[src/rtl/uart_rx_fifo.sv]
// ---------------------------------------------------------------------------
// uart_rx_fifo
//
// Serial receive front-end for the core's UART register. The asynchronous
// uart_rx pin is brought into the clock domain by a 2-flop synchronizer.
// 8N1 characters (LSB first) are deframed from the synchronized line, and
// good bytes are buffered in a small first-word-fall-through FIFO. The core
// pops bytes with rd_en. rx_irq requests service while data is waiting.
//
// Handshake (pop side): rx_valid high means rx_data holds the FIFO head.
// The core asserts rd_en for one cycle to consume it. A pop happens on the
// rising edge where rd_en = 1 and rx_valid = 1. The next entry, or empty,
// is visible the following cycle. rd_en while rx_valid = 0 is ignored.
//
// Ports:
//   clk        in   system clock, rising edge
//   reset_n    in   asynchronous active-low reset
//   uart_rx    in   asynchronous serial input, idle high
//   rd_en      in   pop request from the core
//   err_clr    in   single-cycle clear of frame_err / overrun
//   rx_data    out  FIFO head byte (8'h00 while empty)
//   rx_valid   out  FIFO not empty
//   rx_irq     out  interrupt request, same timing as rx_valid
//   fifo_full  out  FIFO holds DEPTH entries
//   frame_err  out  sticky: a stop bit was sampled low
//   overrun    out  sticky: a byte was dropped because the FIFO was full
//
// Parameters:
//   CLKS_PER_BIT  clocks per serial bit (even, >= 4)
//   DEPTH         FIFO entries (power of two, >= 2)
// ---------------------------------------------------------------------------
module uart_rx_fifo #(
   parameter int CLKS_PER_BIT = 16,
   parameter int DEPTH        = 4
) (
   input  logic       clk,
   input  logic       reset_n,
   input  logic       uart_rx,
   input  logic       rd_en,
   input  logic       err_clr,
   output logic [7:0] rx_data,
   output logic       rx_valid,
   output logic       rx_irq,
   output logic       fifo_full,
   output logic       frame_err,
   output logic       overrun
);

   localparam int CW   = $clog2(CLKS_PER_BIT);
   localparam int AW   = $clog2(DEPTH);
   localparam int CNTW = $clog2(DEPTH + 1);

   localparam logic [CW-1:0]   HALF_M1   = CW'(CLKS_PER_BIT / 2 - 1);
   localparam logic [CW-1:0]   FULL_M1   = CW'(CLKS_PER_BIT - 1);
   localparam logic [CNTW-1:0] DEPTH_CNT = CNTW'(DEPTH);

   typedef enum logic [1:0] {
      IDLE  = 2'd0,
      START = 2'd1,
      DATA  = 2'd2,
      STOP  = 2'd3
   } state_t;

   // ------------------------------------------------------------------
   // Input synchronizer. Resets to 1 so a reset never looks like a
   // start bit.
   // ------------------------------------------------------------------
   logic rx_meta;
   logic rxs;

   always_ff @(posedge clk or negedge reset_n) begin
      if (!reset_n) begin
         rx_meta <= 1'b1;
         rxs     <= 1'b1;
      end else begin
         rx_meta <= uart_rx;
         rxs     <= rx_meta;
      end
   end

   // ------------------------------------------------------------------
   // Deframing FSM
   // ------------------------------------------------------------------
   state_t        state_q, state_d;
   logic [CW-1:0] cnt_q, cnt_d;
   logic [3:0]    idx_q, idx_d;
   logic [7:0]    shreg_q, shreg_d;
   logic          push_req;
   logic          stop_bad;

   always_ff @(posedge clk or negedge reset_n) begin
      if (!reset_n) begin
         state_q <= IDLE;
         cnt_q   <= '0;
         idx_q   <= '0;
         shreg_q <= '0;
      end else begin
         state_q <= state_d;
         cnt_q   <= cnt_d;
         idx_q   <= idx_d;
         shreg_q <= shreg_d;
      end
   end

   always_comb begin
      state_d  = state_q;
      cnt_d    = cnt_q;
      idx_d    = idx_q;
      shreg_d  = shreg_q;
      push_req = 1'b0;
      stop_bad = 1'b0;
      case (state_q)
         IDLE: begin
            if (!rxs) begin
               state_d = START;
               cnt_d   = '0;
            end
         end
         START: begin
            // Re-check the line at the middle of the start bit. A high
            // level here was a glitch and is discarded silently.
            if (cnt_q == HALF_M1) begin
               cnt_d = '0;
               if (rxs) begin
                  state_d = IDLE;
               end else begin
                  state_d = DATA;
                  idx_d   = '0;
               end
            end else begin
               cnt_d = cnt_q + 1'b1;
            end
         end
         DATA: begin
            // Sampling is anchored to mid-start, so every full bit
            // period lands in the middle of the next data bit.
            if (cnt_q == FULL_M1) begin
               cnt_d = '0;
               shreg_d[idx_q[2:0]] = rxs;
               if (idx_q == 4'd7) begin
                  state_d = STOP;
               end else begin
                  idx_d = idx_q + 4'd1;
               end
            end else begin
               cnt_d = cnt_q + 1'b1;
            end
         end
         STOP: begin
            // Return to IDLE on the sample edge itself so a start bit
            // that follows the stop bit directly is not missed. A line
            // held low (break) therefore restarts a character at once.
            if (cnt_q == FULL_M1) begin
               cnt_d   = '0;
               state_d = IDLE;
               if (rxs) begin
                  push_req = 1'b1;
               end else begin
                  stop_bad = 1'b1;
               end
            end else begin
               cnt_d = cnt_q + 1'b1;
            end
         end
         default: begin
            state_d = IDLE;
         end
      endcase
   end

   // ------------------------------------------------------------------
   // FWFT FIFO. Full/empty come from the count register; pointers only
   // address storage and wrap naturally at DEPTH.
   // ------------------------------------------------------------------
   logic [7:0]      mem [DEPTH];
   logic [AW-1:0]   wr_ptr_q, rd_ptr_q;
   logic [CNTW-1:0] count_q, count_d;
   logic            valid_q, irq_q, full_q;
   logic            is_empty, is_full;
   logic            do_pop, do_push, drop;

   assign is_empty = (count_q == '0);
   assign is_full  = (count_q == DEPTH_CNT);
   assign do_pop   = rd_en && !is_empty;
   // A pop in the same cycle frees the slot the push needs.
   assign do_push  = push_req && (!is_full || do_pop);
   assign drop     = push_req && is_full && !do_pop;

   always_comb begin
      count_d = count_q;
      case ({do_push, do_pop})
         2'b10:   count_d = count_q + 1'b1;
         2'b01:   count_d = count_q - 1'b1;
         default: count_d = count_q;
      endcase
   end

   always_ff @(posedge clk) begin
      if (do_push) begin
         mem[wr_ptr_q] <= shreg_d;
      end
   end

   // valid/irq/full are registered from the next count so they change
   // on the same edge as the count itself, without an extra cycle.
   always_ff @(posedge clk or negedge reset_n) begin
      if (!reset_n) begin
         wr_ptr_q <= '0;
         rd_ptr_q <= '0;
         count_q  <= '0;
         valid_q  <= 1'b0;
         irq_q    <= 1'b0;
         full_q   <= 1'b0;
      end else begin
         if (do_push) begin
            wr_ptr_q <= wr_ptr_q + 1'b1;
         end
         if (do_pop) begin
            rd_ptr_q <= rd_ptr_q + 1'b1;
         end
         count_q <= count_d;
         valid_q <= (count_d != '0);
         irq_q   <= (count_d != '0);
         full_q  <= (count_d == DEPTH_CNT);
      end
   end

   // ------------------------------------------------------------------
   // Sticky error flags. A new event beats a simultaneous clear.
   // ------------------------------------------------------------------
   logic frame_err_q, overrun_q;

   always_ff @(posedge clk or negedge reset_n) begin
      if (!reset_n) begin
         frame_err_q <= 1'b0;
         overrun_q   <= 1'b0;
      end else begin
         if (stop_bad) begin
            frame_err_q <= 1'b1;
         end else if (err_clr) begin
            frame_err_q <= 1'b0;
         end
         if (drop) begin
            overrun_q <= 1'b1;
         end else if (err_clr) begin
            overrun_q <= 1'b0;
         end
      end
   end

   // Head byte is forced to zero while empty so stale storage never
   // shows up on the bus (and reset reads as 8'h00).
   assign rx_data   = valid_q ? mem[rd_ptr_q] : 8'h00;
   assign rx_valid  = valid_q;
   assign rx_irq    = irq_q;
   assign fifo_full = full_q;
   assign frame_err = frame_err_q;
   assign overrun   = overrun_q;

endmodule

[config.mk]
export PLATFORM = asap7
export DESIGN_NAME = uart_rx_fifo
export DESIGN_NICKNAME = d
export VERILOG_FILES = /design/src/rtl/uart_rx_fifo.sv
export SDC_FILE = /design/constraint.sdc
export NUM_CORES = 1
export LEC_CHECK = 0
export BUFFER_PORTS_ARGS = -buffer_cell BUFx2_ASAP7_75t_R
export CAP_MARGIN = 20
export CORE_AREA = 1 1 10.8 11
export CORNER = WC
export CTS_CLUSTER_SIZE = 16
export DETAILED_ROUTE_END_ITERATION = 6
export DIE_AREA = 0 0 11.8 12
export GPL_ROUTABILITY_DRIVEN = 0
export PLACE_DENSITY = 0.89
export SLEW_MARGIN = 20
export SYNTH_ARGS = -nofsm -noshare
export SYNTH_HDL_FRONTEND = slang
export SYNTH_SLANG_ARGS = --single-unit
[constraint.sdc]
# times in ps, capacitances in fF
create_clock -name clk -period 450 [get_ports clk]
set_clock_uncertainty 10 [all_clocks]
set_input_delay 22.5 -clock clk [delete_from_list [all_inputs] [get_ports clk]]
set_output_delay 22.5 -clock clk [all_outputs]
set_load 2 [all_outputs]
[asap7_excerpts/config.mk]
# Excerpt of asap7/config.mk
# The design's config.mk overrides what is set with ?=.
export DONT_USE_CELLS          = *x1p*_ASAP7* *xp*_ASAP7*
export DONT_USE_CELLS          += SDF* ICG*
export IO_PLACER_H             ?= M4
export IO_PLACER_V             ?= M5
export PLACE_DENSITY ?= 0.60
export MIN_ROUTING_LAYER       ?= M2
export MIN_CLK_ROUTING_LAYER   ?= M4
export MAX_ROUTING_LAYER       ?= M7
[asap7_excerpts/tech.lef]
# Excerpt of asap7/lef/asap7_tech_1x_201209.lef
LAYER M1
  TYPE ROUTING ;
  DIRECTION VERTICAL ;
  PITCH 0.036 ;
  WIDTH 0.018 ;
END M1
LAYER M2
  TYPE ROUTING ;
  DIRECTION HORIZONTAL ;
  WIDTH 0.018 ;
  PITCH 0.045 0.036 ;
END M2
LAYER M3
  TYPE ROUTING ;
  DIRECTION VERTICAL ;
  PITCH 0.036 ;
  WIDTH 0.018 ;
END M3
LAYER M4
  TYPE ROUTING ;
  DIRECTION HORIZONTAL ;
  PITCH 0.048 ;
  WIDTH 0.024 ;
END M4
LAYER M5
  TYPE ROUTING ;
  DIRECTION VERTICAL ;
  PITCH 0.048 ;
  WIDTH 0.024 ;
END M5
LAYER M6
  TYPE ROUTING ;
  DIRECTION HORIZONTAL ;
  PITCH 0.064 ;
  WIDTH 0.032 ;
END M6
LAYER M7
  TYPE ROUTING ;
  DIRECTION VERTICAL ;
  PITCH 0.064 ;
  WIDTH 0.032 ;
  TYPE ROUTING ;
  DIRECTION VERTICAL ;
END M7
# Excerpt of asap7/lef/asap7sc7p5t_28_R_1x_220121a.lef
SITE asap7sc7p5t
  CLASS CORE ;
  SIZE 0.054 BY 0.270 ;
END asap7sc7p5t
[asap7_excerpts/setRC.tcl]
# Excerpt of asap7/setRC.tcl
# kohm/um and fF/um, for estimates until the routed wires are extracted.
set_layer_rc -layer M2 -resistance 4.62311E-02 -capacitance 1.84542E-01
set_layer_rc -layer M3 -resistance 3.63251E-02 -capacitance 1.53955E-01
set_layer_rc -layer M4 -resistance 2.03083E-02 -capacitance 1.89434E-01
set_layer_rc -layer M5 -resistance 1.93005E-02 -capacitance 1.71593E-01
set_layer_rc -layer M6 -resistance 1.18619E-02 -capacitance 1.76146E-01
set_layer_rc -layer M7 -resistance 1.25311E-02 -capacitance 1.47030E-01
set_wire_rc -signal -resistance 3.23151E-02 -capacitance 1.73323E-01
set_wire_rc -clock -resistance 5.13971E-02 -capacitance 1.44549E-01
[asap7_excerpts/cells.lib]
/* Parts of the Liberty data used for synthesis and timing (excerpt, values as in the source).
   Cells: for some kinds of gate, the type with the most instances after synthesis (run 1). It also
   covers part of the worst setup path after layout (run 1). Some of that path's arcs have their
   delay table, with only the index points near the path's slews and loads. Where several tables fit
   an arc's edges, the slowest sets its delay; tables that set no delay on this path are left out.
   Units and nominal conditions, the same in each file, are given once. Everything else is left out.
   */
/* asap7/lib/NLDM/asap7sc7p5t_AO_RVT_SS_nldm_211120.lib.gz */
library (asap7sc7p5t_AO_RVT_SS_nldm_211120) {
  delay_model : table_lookup;
  capacitive_load_unit (1,ff);
  leakage_power_unit : "1pW";
  time_unit : "1ps";
  voltage_unit : "1V";
  nom_temperature : 100;
  nom_voltage : 0.63;
  operating_conditions (PVT_0P63V_100C) {
    process : 1;
    temperature : 100;
    voltage : 0.63;
  }
  cell (AO21x1_ASAP7_75t_R) {
    area : 0.08748;
    leakage_power () {
      value : 1595.57;
    }
    pin (Y) {
      direction : output;
      function : "(A1 * A2) + (B)";
    }
    pin (A1) {
      direction : input;
      capacitance : 0.514506;
    }
    pin (A2) {
      direction : input;
      capacitance : 0.528252;
    }
    pin (B) {
      direction : input;
      capacitance : 0.529141;
    }
  }
}
/* asap7/lib/NLDM/asap7sc7p5t_INVBUF_RVT_SS_nldm_220122.lib.gz */
library (asap7sc7p5t_INVBUF_RVT_SS_nldm_211120) {
  lu_table_template (delay_template_7x7_x1) {
    variable_1 : input_net_transition;
    variable_2 : total_output_net_capacitance;
  }
  cell (BUFx3_ASAP7_75t_R) {
    area : 0.08748;
    pin (Y) {
      direction : output;
      function : "A";
      timing () {
        related_pin : "A";
        timing_sense : positive_unate;
        timing_type : combinational;
        cell_fall (delay_template_7x7_x1) {
          index_1 ("40, 80");
          index_2 ("1.44, 2.88");
          values ( \
            "37.0392, 40.4033", \
            "47.6339, 51.3206" \
          );
        }
      }
    }
    pin (A) {
      direction : input;
      capacitance : 0.587707;
    }
  }
  cell (INVx1_ASAP7_75t_R) {
    area : 0.04374;
    leakage_power () {
      value : 707.158;
    }
    pin (Y) {
      direction : output;
      function : "!A";
    }
    pin (A) {
      direction : input;
      capacitance : 0.578766;
    }
  }
}
/* asap7/lib/NLDM/asap7sc7p5t_OA_RVT_SS_nldm_211120.lib.gz */
library (asap7sc7p5t_OA_RVT_SS_nldm_211120) {
  lu_table_template (delay_template_7x7_x1) {
    variable_1 : input_net_transition;
    variable_2 : total_output_net_capacitance;
  }
  cell (OA211x2_ASAP7_75t_R) {
    area : 0.11664;
    pin (Y) {
      direction : output;
      function : "(A1 * B * C) + (A2 * B * C)";
      timing () {
        related_pin : "B";
        timing_sense : positive_unate;
        timing_type : combinational;
        when : "(A1 * A2 * C)";
        cell_fall (delay_template_7x7_x1) {
          index_1 ("40, 80");
          index_2 ("1.44, 2.88");
          values ( \
            "64.5959, 70.8144", \
            "79.7972, 85.8514" \
          );
        }
      }
    }
    pin (A1) {
      direction : input;
      capacitance : 0.452518;
    }
    pin (A2) {
      direction : input;
      capacitance : 0.481403;
    }
    pin (B) {
      direction : input;
      capacitance : 0.364942;
    }
    pin (C) {
      direction : input;
      capacitance : 0.375156;
    }
  }
  cell (OA31x2_ASAP7_75t_R) {
    area : 0.2187;
    leakage_power () {
      value : 2575.97;
    }
    pin (Y) {
      direction : output;
      function : "(A1 * B1) + (A2 * B1) + (A3 * B1)";
    }
    pin (A1) {
      direction : input;
      capacitance : 0.82115;
    }
    pin (A2) {
      direction : input;
      capacitance : 0.825409;
    }
    pin (A3) {
      direction : input;
      capacitance : 1.00409;
    }
    pin (B1) {
      direction : input;
      capacitance : 0.466158;
    }
  }
}
/* asap7/lib/NLDM/asap7sc7p5t_SEQ_RVT_SS_nldm_220123.lib */
library (asap7sc7p5t_SEQ_RVT_SS_nldm_220123) {
  lu_table_template (delay_template_7x7) {
    variable_1 : input_net_transition;
    variable_2 : total_output_net_capacitance;
  }
  cell (DFFASRHQNx1_ASAP7_75t_R) {
    area : 0.37908;
    pin (QN) {
      direction : output;
      function : "IQN";
      timing () {
        related_pin : "CLK";
        timing_sense : non_unate;
        timing_type : rising_edge;
        cell_fall (delay_template_7x7) {
          index_1 ("40, 80");
          index_2 ("0.72, 1.44, 2.88");
          values ( \
            "92.7843, 102.134, 116.347", \
            "103.8, 113.186, 127.4" \
          );
        }
      }
    }
    pin (CLK) {
      direction : input;
      capacitance : 0.433982;
    }
    pin (D) {
      direction : input;
      capacitance : 0.527811;
    }
    pin (RESETN) {
      direction : input;
      capacitance : 0.704025;
    }
    pin (SETN) {
      direction : input;
      capacitance : 1.02641;
    }
    ff (IQN,IQNN) {
      clear : "!SETN";
      clocked_on : "CLK";
      next_state : "!D";
      preset : "!RESETN";
    }
  }
  cell (DFFHQNx1_ASAP7_75t_R) {
    area : 0.2916;
    leakage_power () {
      value : 3148.24;
    }
    pin (QN) {
      direction : output;
      function : "IQN";
    }
    pin (CLK) {
      direction : input;
      capacitance : 0.446638;
    }
    pin (D) {
      direction : input;
      capacitance : 0.524726;
    }
    ff (IQN,IQNN) {
      clocked_on : "CLK";
      next_state : "!D";
    }
  }
}
/* asap7/lib/NLDM/asap7sc7p5t_SIMPLE_RVT_SS_nldm_211120.lib.gz */
library (asap7sc7p5t_SIMPLE_RVT_SS_nldm_211120) {
  lu_table_template (delay_template_7x7_x1) {
    variable_1 : input_net_transition;
    variable_2 : total_output_net_capacitance;
  }
  cell (OR4x1_ASAP7_75t_R) {
    area : 0.10206;
    pin (Y) {
      direction : output;
      function : "(A) + (B) + (C) + (D)";
      timing () {
        related_pin : "C";
        timing_sense : positive_unate;
        timing_type : combinational;
        cell_fall (delay_template_7x7_x1) {
          index_1 ("5, 10, 20");
          index_2 ("0.72, 1.44, 2.88, 5.76");
          values ( \
            "55.8305, 62.1563, 72.2673, 88.9718", \
            "56.8317, 63.1459, 73.2411, 89.9646", \
            "58.7006, 65.0076, 75.1061, 91.827" \
          );
        }
      }
    }
    pin (A) {
      direction : input;
      capacitance : 0.553988;
    }
    pin (B) {
      direction : input;
      capacitance : 0.50988;
    }
    pin (C) {
      direction : input;
      capacitance : 0.505853;
    }
    pin (D) {
      direction : input;
      capacitance : 0.524946;
    }
  }
}
=== Cells and area after synthesis (run 1), for the excerpt's cell types ===
{| class="wikitable"
|+ Cells by type
! library cell !! count !! total area (µm²)
|-
| INVx1 || 53 || 2.318
|-
| AO21x1 || 39 || 3.412
|-
| DFFHQNx1 || 32 || 9.331
|-
| OA31x2 || 32 || 6.998
|-
| DFFASRHQNx1 || 31 || 11.751
|-
| OA211x2 || 21 || 2.449
|-
| OR4x1 || 7 || 0.714
|-
| BUFx3 || 2 || 0.175
|-
| other types (26) || 149 || 15.484
|-
| all cells || 366 || 52.634
|}

=== Slew, load and delay along the final worst setup path (run 1) ===
Loads are pin plus wire capacitance. Wire resistance can move a delay away from a plain table lookup.

* Path kind: reg-to-reg
* Clock arrival at the launching flip-flop: 95.6 ps

{| class="wikitable"
|+ Arc by arc
! library cell !! pins !! edges !! wire delay to the input (ps) !! input slew (ps) !! fanout !! output load (fF) !! arc delay (ps)
|-
| DFFASRHQNx1 || CLK -> QN || rise -> fall || 0.0 || 53.6 || 3 || 2.03 || 111.6
|-
| OR5x1 || D -> Y || fall -> fall || 0.2 || 52.0 || 5 || 3.38 || 98.9
|-
| BUFx3 || A -> Y || fall -> fall || 0.2 || 55.2 || 2 || 1.40 || 40.9
|-
| OR4x1 || C -> Y || fall -> fall || 0.1 || 13.8 || 3 || 2.48 || 71.1
|-
| OA211x2 || B -> Y || fall -> fall || 0.1 || 42.1 || 1 || 0.59 || 61.7
|-
| OR3x1 || A -> Y || fall -> fall || 0.0 || 20.1 || 1 || 0.68 || 42.9
|}

* Arrival time: 523.6 ps
* Required time: 531.4 ps
* Path slack: 7.8 ps

==> results of run 1 <==
==> cell usage after synthesis (3+ instances only) <==
library cell	instances
BUFx12f_ASAP7_75t_R	4
AO21x1_ASAP7_75t_R	39
DFFHQNx1_ASAP7_75t_R	32
OA21x2_ASAP7_75t_R	17
AND4x1_ASAP7_75t_R	7
INVx1_ASAP7_75t_R	53
XNOR2x2_ASAP7_75t_R	6
DFFASRHQNx1_ASAP7_75t_R	31
OR3x1_ASAP7_75t_R	14
NAND2x1_ASAP7_75t_R	27
NOR2x1_ASAP7_75t_R	5
OA211x2_ASAP7_75t_R	21
OA31x2_ASAP7_75t_R	32
AND5x1_ASAP7_75t_R	3
OR5x1_ASAP7_75t_R	3
OR4x1_ASAP7_75t_R	7
AND2x2_ASAP7_75t_R	13
OR2x2_ASAP7_75t_R	5
BUFx2_ASAP7_75t_R	19
OAI21x1_ASAP7_75t_R	10
==> flip-flops by register name, indices dropped and copies added, names as in the netlist <==
name	flops
rx_irq	1
rxs	1
overrun	1
idx_q	4
state_q	2
frame_err	1
shreg_q	8
count_q	3
mem	32
rx_meta	1
rd_ptr_q	2
cnt_q	4
fifo_full	1
wr_ptr_q	2
==> what timing repair did <==
action | 4_1_cts | 5_1_grt
pin swaps | 0 | 2
setup endpoints to repair | 10 | 31
hold buffers | 17 | 0
setup buffers | 1 | 1
gates resized for setup | 3 | 9
endpoints found under the hold margin | 38 | 0
==> per-stage QoR <==
stage	instances	total power, mW	setup TNS, ps	utilization
floorplan	396	0.314	0	-
global placement	475	0.333	0	0.588
detailed placement	475	0.337	0	0.588
CTS	509	0.445	0	0.623
global route	510	0.462	-1.58	0.626
finish	510	0.449	0	0.626
==> per-layer routing <==
layer | global-route usage | part of all wire
M2 | 0.178 | 0.35
M6 | 0 | 0
M4 | 0.0246 | 0.090
M7 | 0 | 0
M3 | 0.184 | 0.54
M5 | 0.0174 | 0.020
==> area by class of cell <==
type,count,area share
inverters,53,0.0390
well taps,72,0.0353
clock inverters,4,0.00613
clock buffers,12,0.0277
flip-flops and latches,63,0.354
tie cells,31,0.0228
repair buffers,52,0.0684
multi-input cells,223,0.446
==> worst max-delay path, stage by stage, from the launching register on <==
cell and delay, ps:
DFFASRHQNx1_ASAP7_75t_R 112, OR5x1_ASAP7_75t_R 99, BUFx3_ASAP7_75t_R 41, OR4x1_ASAP7_75t_R 71, OA211x2_ASAP7_75t_R 62, OR3x1_ASAP7_75t_R 43
==> worst max-delay path by stage <==
stage                startpoint           to
finish                 cnt_q[1]   count_q[1]
global route        rd_ptr_q[1]   rx_data[2]
CTS                 rd_ptr_q[1]   rx_data[1]
detailed placement     cnt_q[0]   count_q[1]
global placement       cnt_q[0]   count_q[1]
floorplan            state_q[0]  wr_ptr_q[1]
==> report_power, final <==
group / internal (mW) / switching, mW / leakage [nW] / total [mW]
sequential: 0.137 / 0.0145 / 145 / 0.151
clock: 0.0578 / 0.0523 / 36.2 / 0.110
combinational: 0.0861 / 0.101 / 488 / 0.188
==> logic make-up (layout without fill, tap and decap cells) <==
logic type	Yosys count	in the layout	synth area share
other cells	1	31	0.000831
compound gates	130	130	0.329
flops	63	63	0.401
simple gates	87	87	0.155
xor+xnor	6	6	0.0183
buf+inv	79	121	0.0964
==> flow_summary.rst, run 1 <==
.. list-table::
   :header-rows: 1

   * - Metric
     - Value
   * - Run status
     - finished clean
   * - Clock tree from TritonCTS
     - done
   * - Most instantiated flip-flop cell in the synthesis netlist
     - DFFHQNx1_ASAP7_75t_R
   * - Cell types occupying the most area after synthesis
     - DFFASRHQNx1_ASAP7_75t_R 22%, DFFHQNx1_ASAP7_75t_R 18%, OA31x2_ASAP7_75t_R 13%
   * - FF/Latch Area
     - 21.1 um^2
   * - Startpoint of the tightest hold check path
     - rd_en
   * - Final Hold Fails
     - 0
   * - M2 Routed Length
     - 331 um
   * - RSZ-0062 raised after global routing
     - yes
   * - Register-to-Register Path Depth
     - 5
   * - Pin count of the biggest net entering global routing
     - 34
   * - Clock slew seen by the registers of the worst setup and hold paths
     - 59 ps
   * - Combined area of all synthesized cells
     - 52.6 um^2
   * - Overall routing resource usage
     - 0.0837
   * - Dpl hpwl
     - 647 um
   * - Post-route worst setup slack
     - 7.81 ps
   * - Mean post-synth cell area
     - 0.144 um^2
   * - Worst reg2reg setup slack
     - 8 ps
   * - Most frequent cells in the layout
     - 56 x BUFx2_ASAP7_75t_R, 53 x INVx1_ASAP7_75t_R, 39 x AO21x1_ASAP7_75t_R, 32 x OA31x2_ASAP7_75t_R, 32 x DFFHQNx1_ASAP7_75t_R
   * - Number of setup violations in the final report
     - 0
   * - X dimension of the die
     - 11.8 um
   * - Cell area after layout
     - 59.5 um^2
   * - Count of different cell masters after synthesis
     - 34
   * - Final number of max-transition violations
     - 0
   * - Worst-case clock buffer depth
     - 2
   * - Critical register-to-register path endpoint
     - count_q[1]
   * - Total number of H-tree levels
     - 3
   * - Proportion of synthesized flip-flops having asynchronous set or reset
     - 0.492
   * - Vias in the first global route
     - 3413
   * - Share of post-route cells with drive strength above 1
     - 0.384
   * - Buffers on Ports
     - 17
   * - Leading cell type in the layout, fill and taps excluded
     - BUFx2_ASAP7_75t_R
   * - Relative area change from synthesis to final layout
     - 13.0%
   * - Max-capacitance violation count
     - 0
   * - Final net count
     - 438
   * - Number of nets still failing antenna checks after routing
     - 0
   * - Pre-CTS WS
     - 5.22 ps
   * - Worst-case headroom to the max-slew limit
     - 0.383
   * - Max Clk Rate
     - 2260 MHz
   * - Maximum fanout count along the critical path
     - 5
   * - Worst-margin pin slew
     - 197 ps
   * - Number of buffers inserted during clock tree synthesis
     - 9
   * - Kind of start point of the critical path
     - flop
   * - Leading area contributor after synthesis
     - DFFASRHQNx1_ASAP7_75t_R
   * - Number of core rows
     - 36
   * - Warnings from Yosys
     - 1
   * - Overflow left after global routing
     - 0
   * - Area occupied by multi-input gates
     - 26.6 um^2
   * - Post-route worst hold slack
     - 12.2 ps
   * - Leakage
     - between 600 and 700 nW
   * - Worst hold path cell count
     - 4
   * - Synthesized instance count
     - 366
   * - Total I/O pin count
     - 18
   * - Global-route wire length before repair
     - 1550 um
   * - Post-detailed-route DRC marker count
     - 0
   * - Amount of wire on M4 after detailed routing
     - around 86 um
   * - Register bit count reported by yosys
     - 63
   * - Clk sinks
     - 63
   * - Wire length per cell
     - around 1.9 um
   * - Diode insertion count for antenna repair
     - 0
   * - Worst hold endpoint
     - rd_ptr_q[1]
   * - Chip height
     - about 12 um
   * - Worst supply voltage drop on vdd
     - 3.03 mV
   * - Dpl cell area
     - between 50 and 60 um^2
   * - Core area
     - about 95 um^2
   * - Vias after detailed routing
     - 3627
   * - Worst path arrival time
     - 524 ps
   * - Routed length on M3
     - 515 um
   * - Vias per std cell
     - 7.11
   * - Share of the cycle needed by the critical path after routing
     - 0.983
   * - Startpoint of the lowest-slack register-to-register path
     - cnt_q[1]
   * - Fill cells
     - 425
   * - Starting DRT DRC Count
     - 94
   * - Total power density per cell area
     - 7550 nW/um^2
   * - Register area share after synthesis
     - 0.401
   * - Time the final worst path needs with I/O delays and setup
     - 442 ps
   * - Data required time at the worst endpoint
     - 531 ps
   * - Share of the synthesized area in the top cell type
     - 0.223
   * - Hold/Removal Path Class
     - in -> reg
   * - Total Die Area
     - 142 um^2
   * - Kind of critical path
     - reg -> reg
   * - CTS Root Cell
     - BUFx2_ASAP7_75t_R
   * - Starting density of the core
     - 0.554
   * - Number of iterations in the first detailed-routing pass
     - 3
   * - WL final
     - 952 um
   * - Worst Setup End Kind
     - flop
   * - Clock latency on the worst-skew pair
     - around 96 ps
No activity file was read; power rests on OpenSTA's default activity.
==> run 2: changes to the inputs <==
--- a/config.mk
+++ b/config.mk
@@ -13,7 +13,7 @@
 export DETAILED_ROUTE_END_ITERATION = 6
 export DIE_AREA = 0 0 11.8 12
 export GPL_ROUTABILITY_DRIVEN = 0
-export PLACE_DENSITY = 0.89
+export PLACE_DENSITY = 0.85
 export SLEW_MARGIN = 20
 export SYNTH_ARGS = -nofsm -noshare
 export SYNTH_HDL_FRONTEND = slang
==> flow_summary.rst, run 2 (synthesis results as in run 1) <==
.. list-table::
   :header-rows: 1

   * - Metric
     - Value
   * - Run status
     - finished clean
   * - Flip-flop count of the largest register after layout
     - 32
   * - Share of post-route cells with drive strength above 1
     - 0.378
   * - Hold/Removal Path Class
     - in -> async
   * - WL final
     - 956 um
   * - Number of setup violations in the final report
     - 0
   * - Largest Register
     - mem
   * - FF/Latch Area
     - ~21 um^2
   * - Total power density per cell area
     - between 7000 and 8000 nW/um^2
   * - Vias per std cell
     - 7.07
   * - Sw Ratio
     - 0.384
   * - Clock Power Share
     - 0.224
   * - CTS Root Cell
     - BUFx2_ASAP7_75t_R
   * - Starting DRT DRC Count
     - around 140
   * - Critical register-to-register path endpoint
     - mem[0][1]
   * - Max Clk Rate
     - 2270 MHz
   * - Pre-CTS WS
     - 4.53 ps
   * - Most frequent cells in the layout
     - 57 x BUFx2_ASAP7_75t_R, 53 x INVx1_ASAP7_75t_R, 39 x AO21x1_ASAP7_75t_R, 32 x OA31x2_ASAP7_75t_R, 32 x DFFHQNx1_ASAP7_75t_R
   * - Wire length per cell
     - 1.88 um
   * - Maximum fanout count along the critical path
     - 32
   * - Logic pwr share
     - 0.426
   * - Share of the cycle needed by the critical path after routing
     - 0.980
   * - Worst-case clock buffer depth
     - 2
   * - Final Hold Fails
     - 0
   * - M4 track demand over resource
     - 0.0192
   * - Core area
     - 95.0 um^2
   * - Number of iterations in the first detailed-routing pass
     - 4
   * - Sequential power share
     - 0.350
   * - Total Die Area
     - approximately 140 um^2
   * - Post-detailed-route DRC marker count
     - 0
   * - Total I/O pin count
     - 18
   * - Number of core rows
     - 36
   * - Chip height
     - around 12 um
   * - Leakage
     - 659 nW
   * - Time the final worst path needs with I/O delays and setup
     - 441 ps
   * - Vias after detailed routing
     - 3597
   * - Diode insertion count for antenna repair
     - 0
   * - M2 Routed Length
     - 336 um
   * - Overall routing resource usage
     - 0.0843
   * - Pin count of the biggest net entering global routing
     - 34
   * - Clock latency on the worst-skew pair
     - around 100 ps
   * - Global-route wire length before repair
     - 1560 um
   * - Clk sinks
     - 63
   * - Kind of critical path
     - reg -> reg
   * - Number of nets still failing antenna checks after routing
     - 0
   * - Registers with the most flip-flops
     - mem x32, shreg_q x8
   * - Kind of start point of the critical path
     - flop
   * - Post-route worst setup slack
     - 9.10 ps
   * - Fill cells
     - between 400 and 500
   * - Relative area change from synthesis to final layout
     - 12.2%
   * - Final net count
     - 437
   * - Worst path arrival time
     - 525 ps
   * - Routed length on M3
     - 523 um
   * - Starting density of the core
     - 0.554
   * - RSZ-0062 raised after global routing
     - no
   * - Leading cell type in the layout, fill and taps excluded
     - BUFx2_ASAP7_75t_R
   * - Vias in the first global route
     - 3268
   * - Total number of H-tree levels
     - 3
   * - Accumulated negative setup slack
     - 0 ps
   * - Worst reg2reg setup slack
     - 9 ps
   * - Amount of wire on M4 after detailed routing
     - 81 um
   * - M2 routing resource usage after global routing
     - 0.186
   * - Clock slew seen by the registers of the worst setup and hold paths
     - 55 ps
   * - Worst Setup End Kind
     - flop
   * - Overflow left after global routing
     - 0
   * - Worst-case headroom to the max-slew limit
     - 0.378
   * - X dimension of the die
     - 11.8 um
   * - Final number of max-transition violations
     - 0
   * - Clock tree from TritonCTS
     - done
   * - Data required time at the worst endpoint
     - 534 ps
   * - GR M3 Demand/Resource
     - 0.181
   * - Area occupied by multi-input gates
     - 26.5 um^2
   * - Register-to-Register Path Depth
     - 5
   * - Total power of the final layout
     - ~430 uW
   * - Number of buffers inserted during clock tree synthesis
     - 9
   * - Internal power of the cells
     - 266 uW
   * - Worst-margin pin slew
     - between 150 and 200 ps
   * - Most congested layer reported by global routing
     - M2
   * - Startpoint of the lowest-slack register-to-register path
     - cnt_q[1]
   * - Reported net switching power
     - around 170 uW
   * - Worst supply voltage drop on vdd
     - 4.25 mV
   * - Buffers on Ports
     - 17
   * - Max-capacitance violation count
     - 0
   * - Dpl hpwl
     - 635 um
[run 2: worst max path at each step]
stage,slack (ps),depth (start not counted),endpoint,start
after floorplan,3,7,wr_ptr_q[1],state_q[0]
after detailed placement,5,4,mem[2][0],cnt_q[3]
after global routing,0.4,5,mem[0][1],cnt_q[1]
after CTS,3,5,mem[3][0],cnt_q[0]
after global placement,15,4,mem[2][1],cnt_q[3]
final,9,5,mem[0][1],cnt_q[1]
[run 2: cell type report]
type	instances	area share
well taps	72	0.0356
inverters	53	0.0393
repair buffers	51	0.0672
multi-input cells	223	0.449
tie cells	31	0.0230
clock inverters	5	0.00741
clock buffers	11	0.0220
flip-flops and latches	63	0.357
[run 2: per-stage QoR]
step | utilization | hold WS (ps) | instance area (um^2) | cells
finish | 0.621 | 5.67 | 59.0 | 509
global placement | 0.587 | 19.4 | 55.8 | 474
detailed placement | 0.587 | 19.4 | 55.8 | 474
global route | 0.621 | 0.879 | 59.0 | 509
floorplan | - | -30.3 | 53.9 | 396
CTS | 0.619 | 3.23 | 58.8 | 507
[run 2: what timing repair did]
item                                    4_1_cts  5_1_grt
pin swaps                                     1        1
setup buffers                                 0        2
hold endpoints to repair                     38        0
gates resized for setup                       5        4
endpoints found under the setup margin       24       39
hold buffers                                 17        0
[run 2: worst max-delay path, stage by stage, from the launching register on]
cell	delay [ps]
DFFASRHQNx1_ASAP7_75t_R	111
OR5x1_ASAP7_75t_R	106
OR2x2_ASAP7_75t_R	66
BUFx6f_ASAP7_75t_R	57
OA31x2_ASAP7_75t_R	46
AO21x1_ASAP7_75t_R	34
[run 2: power groups by stage]
| stage | combinational, mW | sequential [mW] | clock (mW) |
|---|---|---|---|
| after floorplan | 0.162 | 0.151 | 0 |
| after global placement | 0.177 | 0.155 | 0 |
| final | 0.185 | 0.152 | 0.0974 |
| after global routing | 0.193 | 0.153 | 0.103 |
| after detailed placement | 0.180 | 0.156 | 0 |
| after CTS | 0.182 | 0.151 | 0.0977 |
[run 2: layer usage]
metal	share of wire	up-vias
M1	-	1380
M2	0.35	1997
M3	0.55	199
M4	0.085	21
M5	0.017	0
M6	0	0
M7	0	-
==> run 3: changes to the inputs <==
--- a/config.mk
+++ b/config.mk
@@ -7,13 +7,13 @@
 export LEC_CHECK = 0
 export BUFFER_PORTS_ARGS = -buffer_cell BUFx2_ASAP7_75t_R
 export CAP_MARGIN = 20
-export CORE_AREA = 1 1 10.8 11
+export CORE_AREA = 1 1 8.4 15.9
 export CORNER = WC
 export CTS_CLUSTER_SIZE = 16
 export DETAILED_ROUTE_END_ITERATION = 6
-export DIE_AREA = 0 0 11.8 12
+export DIE_AREA = 0 0 9.4 16.9
 export GPL_ROUTABILITY_DRIVEN = 0
-export PLACE_DENSITY = 0.85
+export PLACE_DENSITY = 0.77
 export SLEW_MARGIN = 20
 export SYNTH_ARGS = -nofsm -noshare
 export SYNTH_HDL_FRONTEND = slang
==> flow_summary.rst, run 3 (synthesis results as in run 1) <==
.. list-table::
   :header-rows: 1

   * - Metric
     - Value
   * - Run status
     - finished clean
   * - Relative area change from synthesis to final layout
     - 14.5%
   * - Startpoint of the lowest-slack register-to-register path
     - cnt_q[0]
   * - Starting DRT DRC Count
     - 43
   * - Final Hold Fails
     - 0
   * - Overflow left after global routing
     - 0
   * - Diode insertion count for antenna repair
     - 0
   * - Total Die Area
     - approximately 160 um^2
   * - Clock latency on the worst-skew pair
     - between 90 and 100 ps
   * - Maximum fanout count along the critical path
     - 8
   * - Post-CTS setup repair buffer count
     - 0
   * - Post-detailed-route DRC marker count
     - 0
   * - Core area
     - 107 um^2
   * - Total power density per cell area
     - 7380 nW/um^2
   * - Worst path arrival time
     - 502 ps
   * - Overall routing resource usage
     - 0.0791
   * - Final number of max-transition violations
     - 0
   * - Number of core rows
     - 54
   * - Worst-margin pin slew
     - 201 ps
   * - Clk sinks
     - 63
   * - Maximum single-stage delay on the critical path
     - 116 ps
   * - Register-to-Register Path Depth
     - 4
   * - Number of iterations in the first detailed-routing pass
     - 3
   * - FF/Latch Area
     - about 21 um^2
   * - Flip-flop count of the largest register after layout
     - 32
   * - Most frequent cells in the layout
     - 53 x INVx1_ASAP7_75t_R, 47 x BUFx2_ASAP7_75t_R, 39 x AO21x1_ASAP7_75t_R, 32 x OA31x2_ASAP7_75t_R, 32 x DFFHQNx1_ASAP7_75t_R
   * - Placed Cells incl. Taps
     - about 510
   * - Fill cells
     - 547
   * - Worst-case clock buffer depth
     - 2
   * - Leakage
     - between 600 and 700 nW
   * - Clock slew seen by the registers of the worst setup and hold paths
     - 31 ps
   * - Share of the cycle needed by the critical path after routing
     - 0.983
   * - WL final
     - 971 um
   * - Total number of H-tree levels
     - 3
   * - Hold/Removal Path Class
     - in -> reg
   * - Final non-filler cell total
     - 544
   * - Time the final worst path needs with I/O delays and setup
     - 442 ps
   * - Worst hold endpoint
     - frame_err
   * - Final net count
     - 436
   * - Vias per std cell
     - 6.47
   * - Worst-case headroom to the max-slew limit
     - 0.371
   * - Kind of start point of the critical path
     - flop
   * - Starting density of the core
     - 0.492
   * - CTS Root Cell
     - BUFx4_ASAP7_75t_R
   * - Worst reg2reg setup slack
     - between 7 and 8 ps
   * - Clock tree from TritonCTS
     - done
   * - Area occupied by multi-input gates
     - around 27 um^2
   * - Max-capacitance violation count
     - 0
   * - Critical register-to-register path endpoint
     - mem[0][5]
   * - Buffers on Ports
     - 17
   * - Largest Register
     - mem
   * - Dpl hpwl
     - 719 um
   * - Worst hold path cell count
     - 5
   * - Max Clk Rate
     - between 2000 and 2500 MHz
   * - Share of post-route cells with drive strength above 1
     - 0.372
   * - Finished Core Util
     - 0.563
   * - Kind of critical path
     - reg -> reg
   * - Chip height
     - ~17 um
   * - Number of nets still failing antenna checks after routing
     - 0
   * - Data required time at the worst endpoint
     - 510 ps
   * - Pin count of the biggest net entering global routing
     - 34
   * - Critical path cell sequence
     - OR5x1, NOR2x1, AND4x1, AO21x1
   * - Accumulated negative setup slack
     - 0 ps
   * - Slowest stage cell on the critical path
     - DFFASRHQNx1_ASAP7_75t_R
   * - Startpoint of the tightest hold check path
     - err_clr
   * - Registers with the most flip-flops
     - mem x32, shreg_q x8
   * - Number of setup violations in the final report
     - 0
   * - Worst Setup End Kind
     - flop
   * - Leading cell type in the layout, fill and taps excluded
     - INVx1_ASAP7_75t_R
   * - Number of buffers inserted during clock tree synthesis
     - 9
   * - Total I/O pin count
     - 18
   * - Worst supply voltage drop on vdd
     - 2.20 mV
   * - Vias after detailed routing
     - 3519
   * - Vias in the first global route
     - 3336
   * - Post-route worst hold slack
     - 4.90 ps
   * - Wire length per cell
     - 1.78 um
   * - RSZ-0062 raised after global routing
     - no
   * - X dimension of the die
     - 9.40 um
   * - Global-route wire length before repair
     - between 1500 and 2000 um
   * - Total power of the final layout
     - 445 uW
-- run 3: layout make-up --
cell class / count / area share
inverters: 53 / 0.0385
multi-input cells: 223 / 0.440
clock buffers: 12 / 0.0278
well taps: 108 / 0.0523
clock inverters: 4 / 0.00484
flip-flops and latches: 63 / 0.350
repair buffers: 50 / 0.0636
tie cells: 31 / 0.0225
-- run 3: how the worst max path moves through the flow --
| stage | startpoint | to | slack, ps |
|---|---|---|---|
| after floorplan | state_q[0] | wr_ptr_q[1] | 3 |
| after global placement | cnt_q[3] | mem[2][6] | 19 |
| after detailed placement | cnt_q[3] | mem[3][7] | 12 |
| after CTS | rd_ptr_q[1] | rx_data[1] | 2 |
| after global routing | cnt_q[0] | mem[1][0] | 0.8 |
| final | cnt_q[0] | mem[0][5] | 8 |
-- run 3: report_power, final --
part	switching (mW)	total (mW)	internal, mW
sequential	0.0151	0.152	0.137
combinational	0.102	0.186	0.0831
clock	0.0480	0.107	0.0588
total	0.165	0.445	0.279
-- run 3: what timing repair did --
item | in CTS | in global routing
gates resized for setup | 2 | 4
setup endpoints to repair | 8 | 36
hold buffers | 15 | 0
endpoints found under the hold margin | 37 | 0
pin swaps | 0 | 1
-- run 3: per-stage QoR --
stage	cell area [um^2]	setup slack, ps
after floorplan	53.9	3.48
after global placement	57.0	19.1
after detailed placement	57.0	12.3
after CTS	60.1	1.95
after global routing	60.2	0.810
final	60.2	7.74
-- run 3: worst max-delay path: cells and delay by family, from the launching register on --
kind | cells | cell delay [ps]
AOI/OAI and AO/OA | 1 | 47
DFF | 1 | 116
and+or+nand+nor | 3 | 247
-- run 3: layer usage --
metal / track usage / vias up / wire [um]
M7: 0 / - / 0
M6: 0 / 0 / 0
M5: 0.0220 / 0 / 18
M4: 0.0210 / 20 / 56
M3: 0.194 / 147 / 587
M2: 0.141 / 1974 / 308
M1: - / 1378 / -
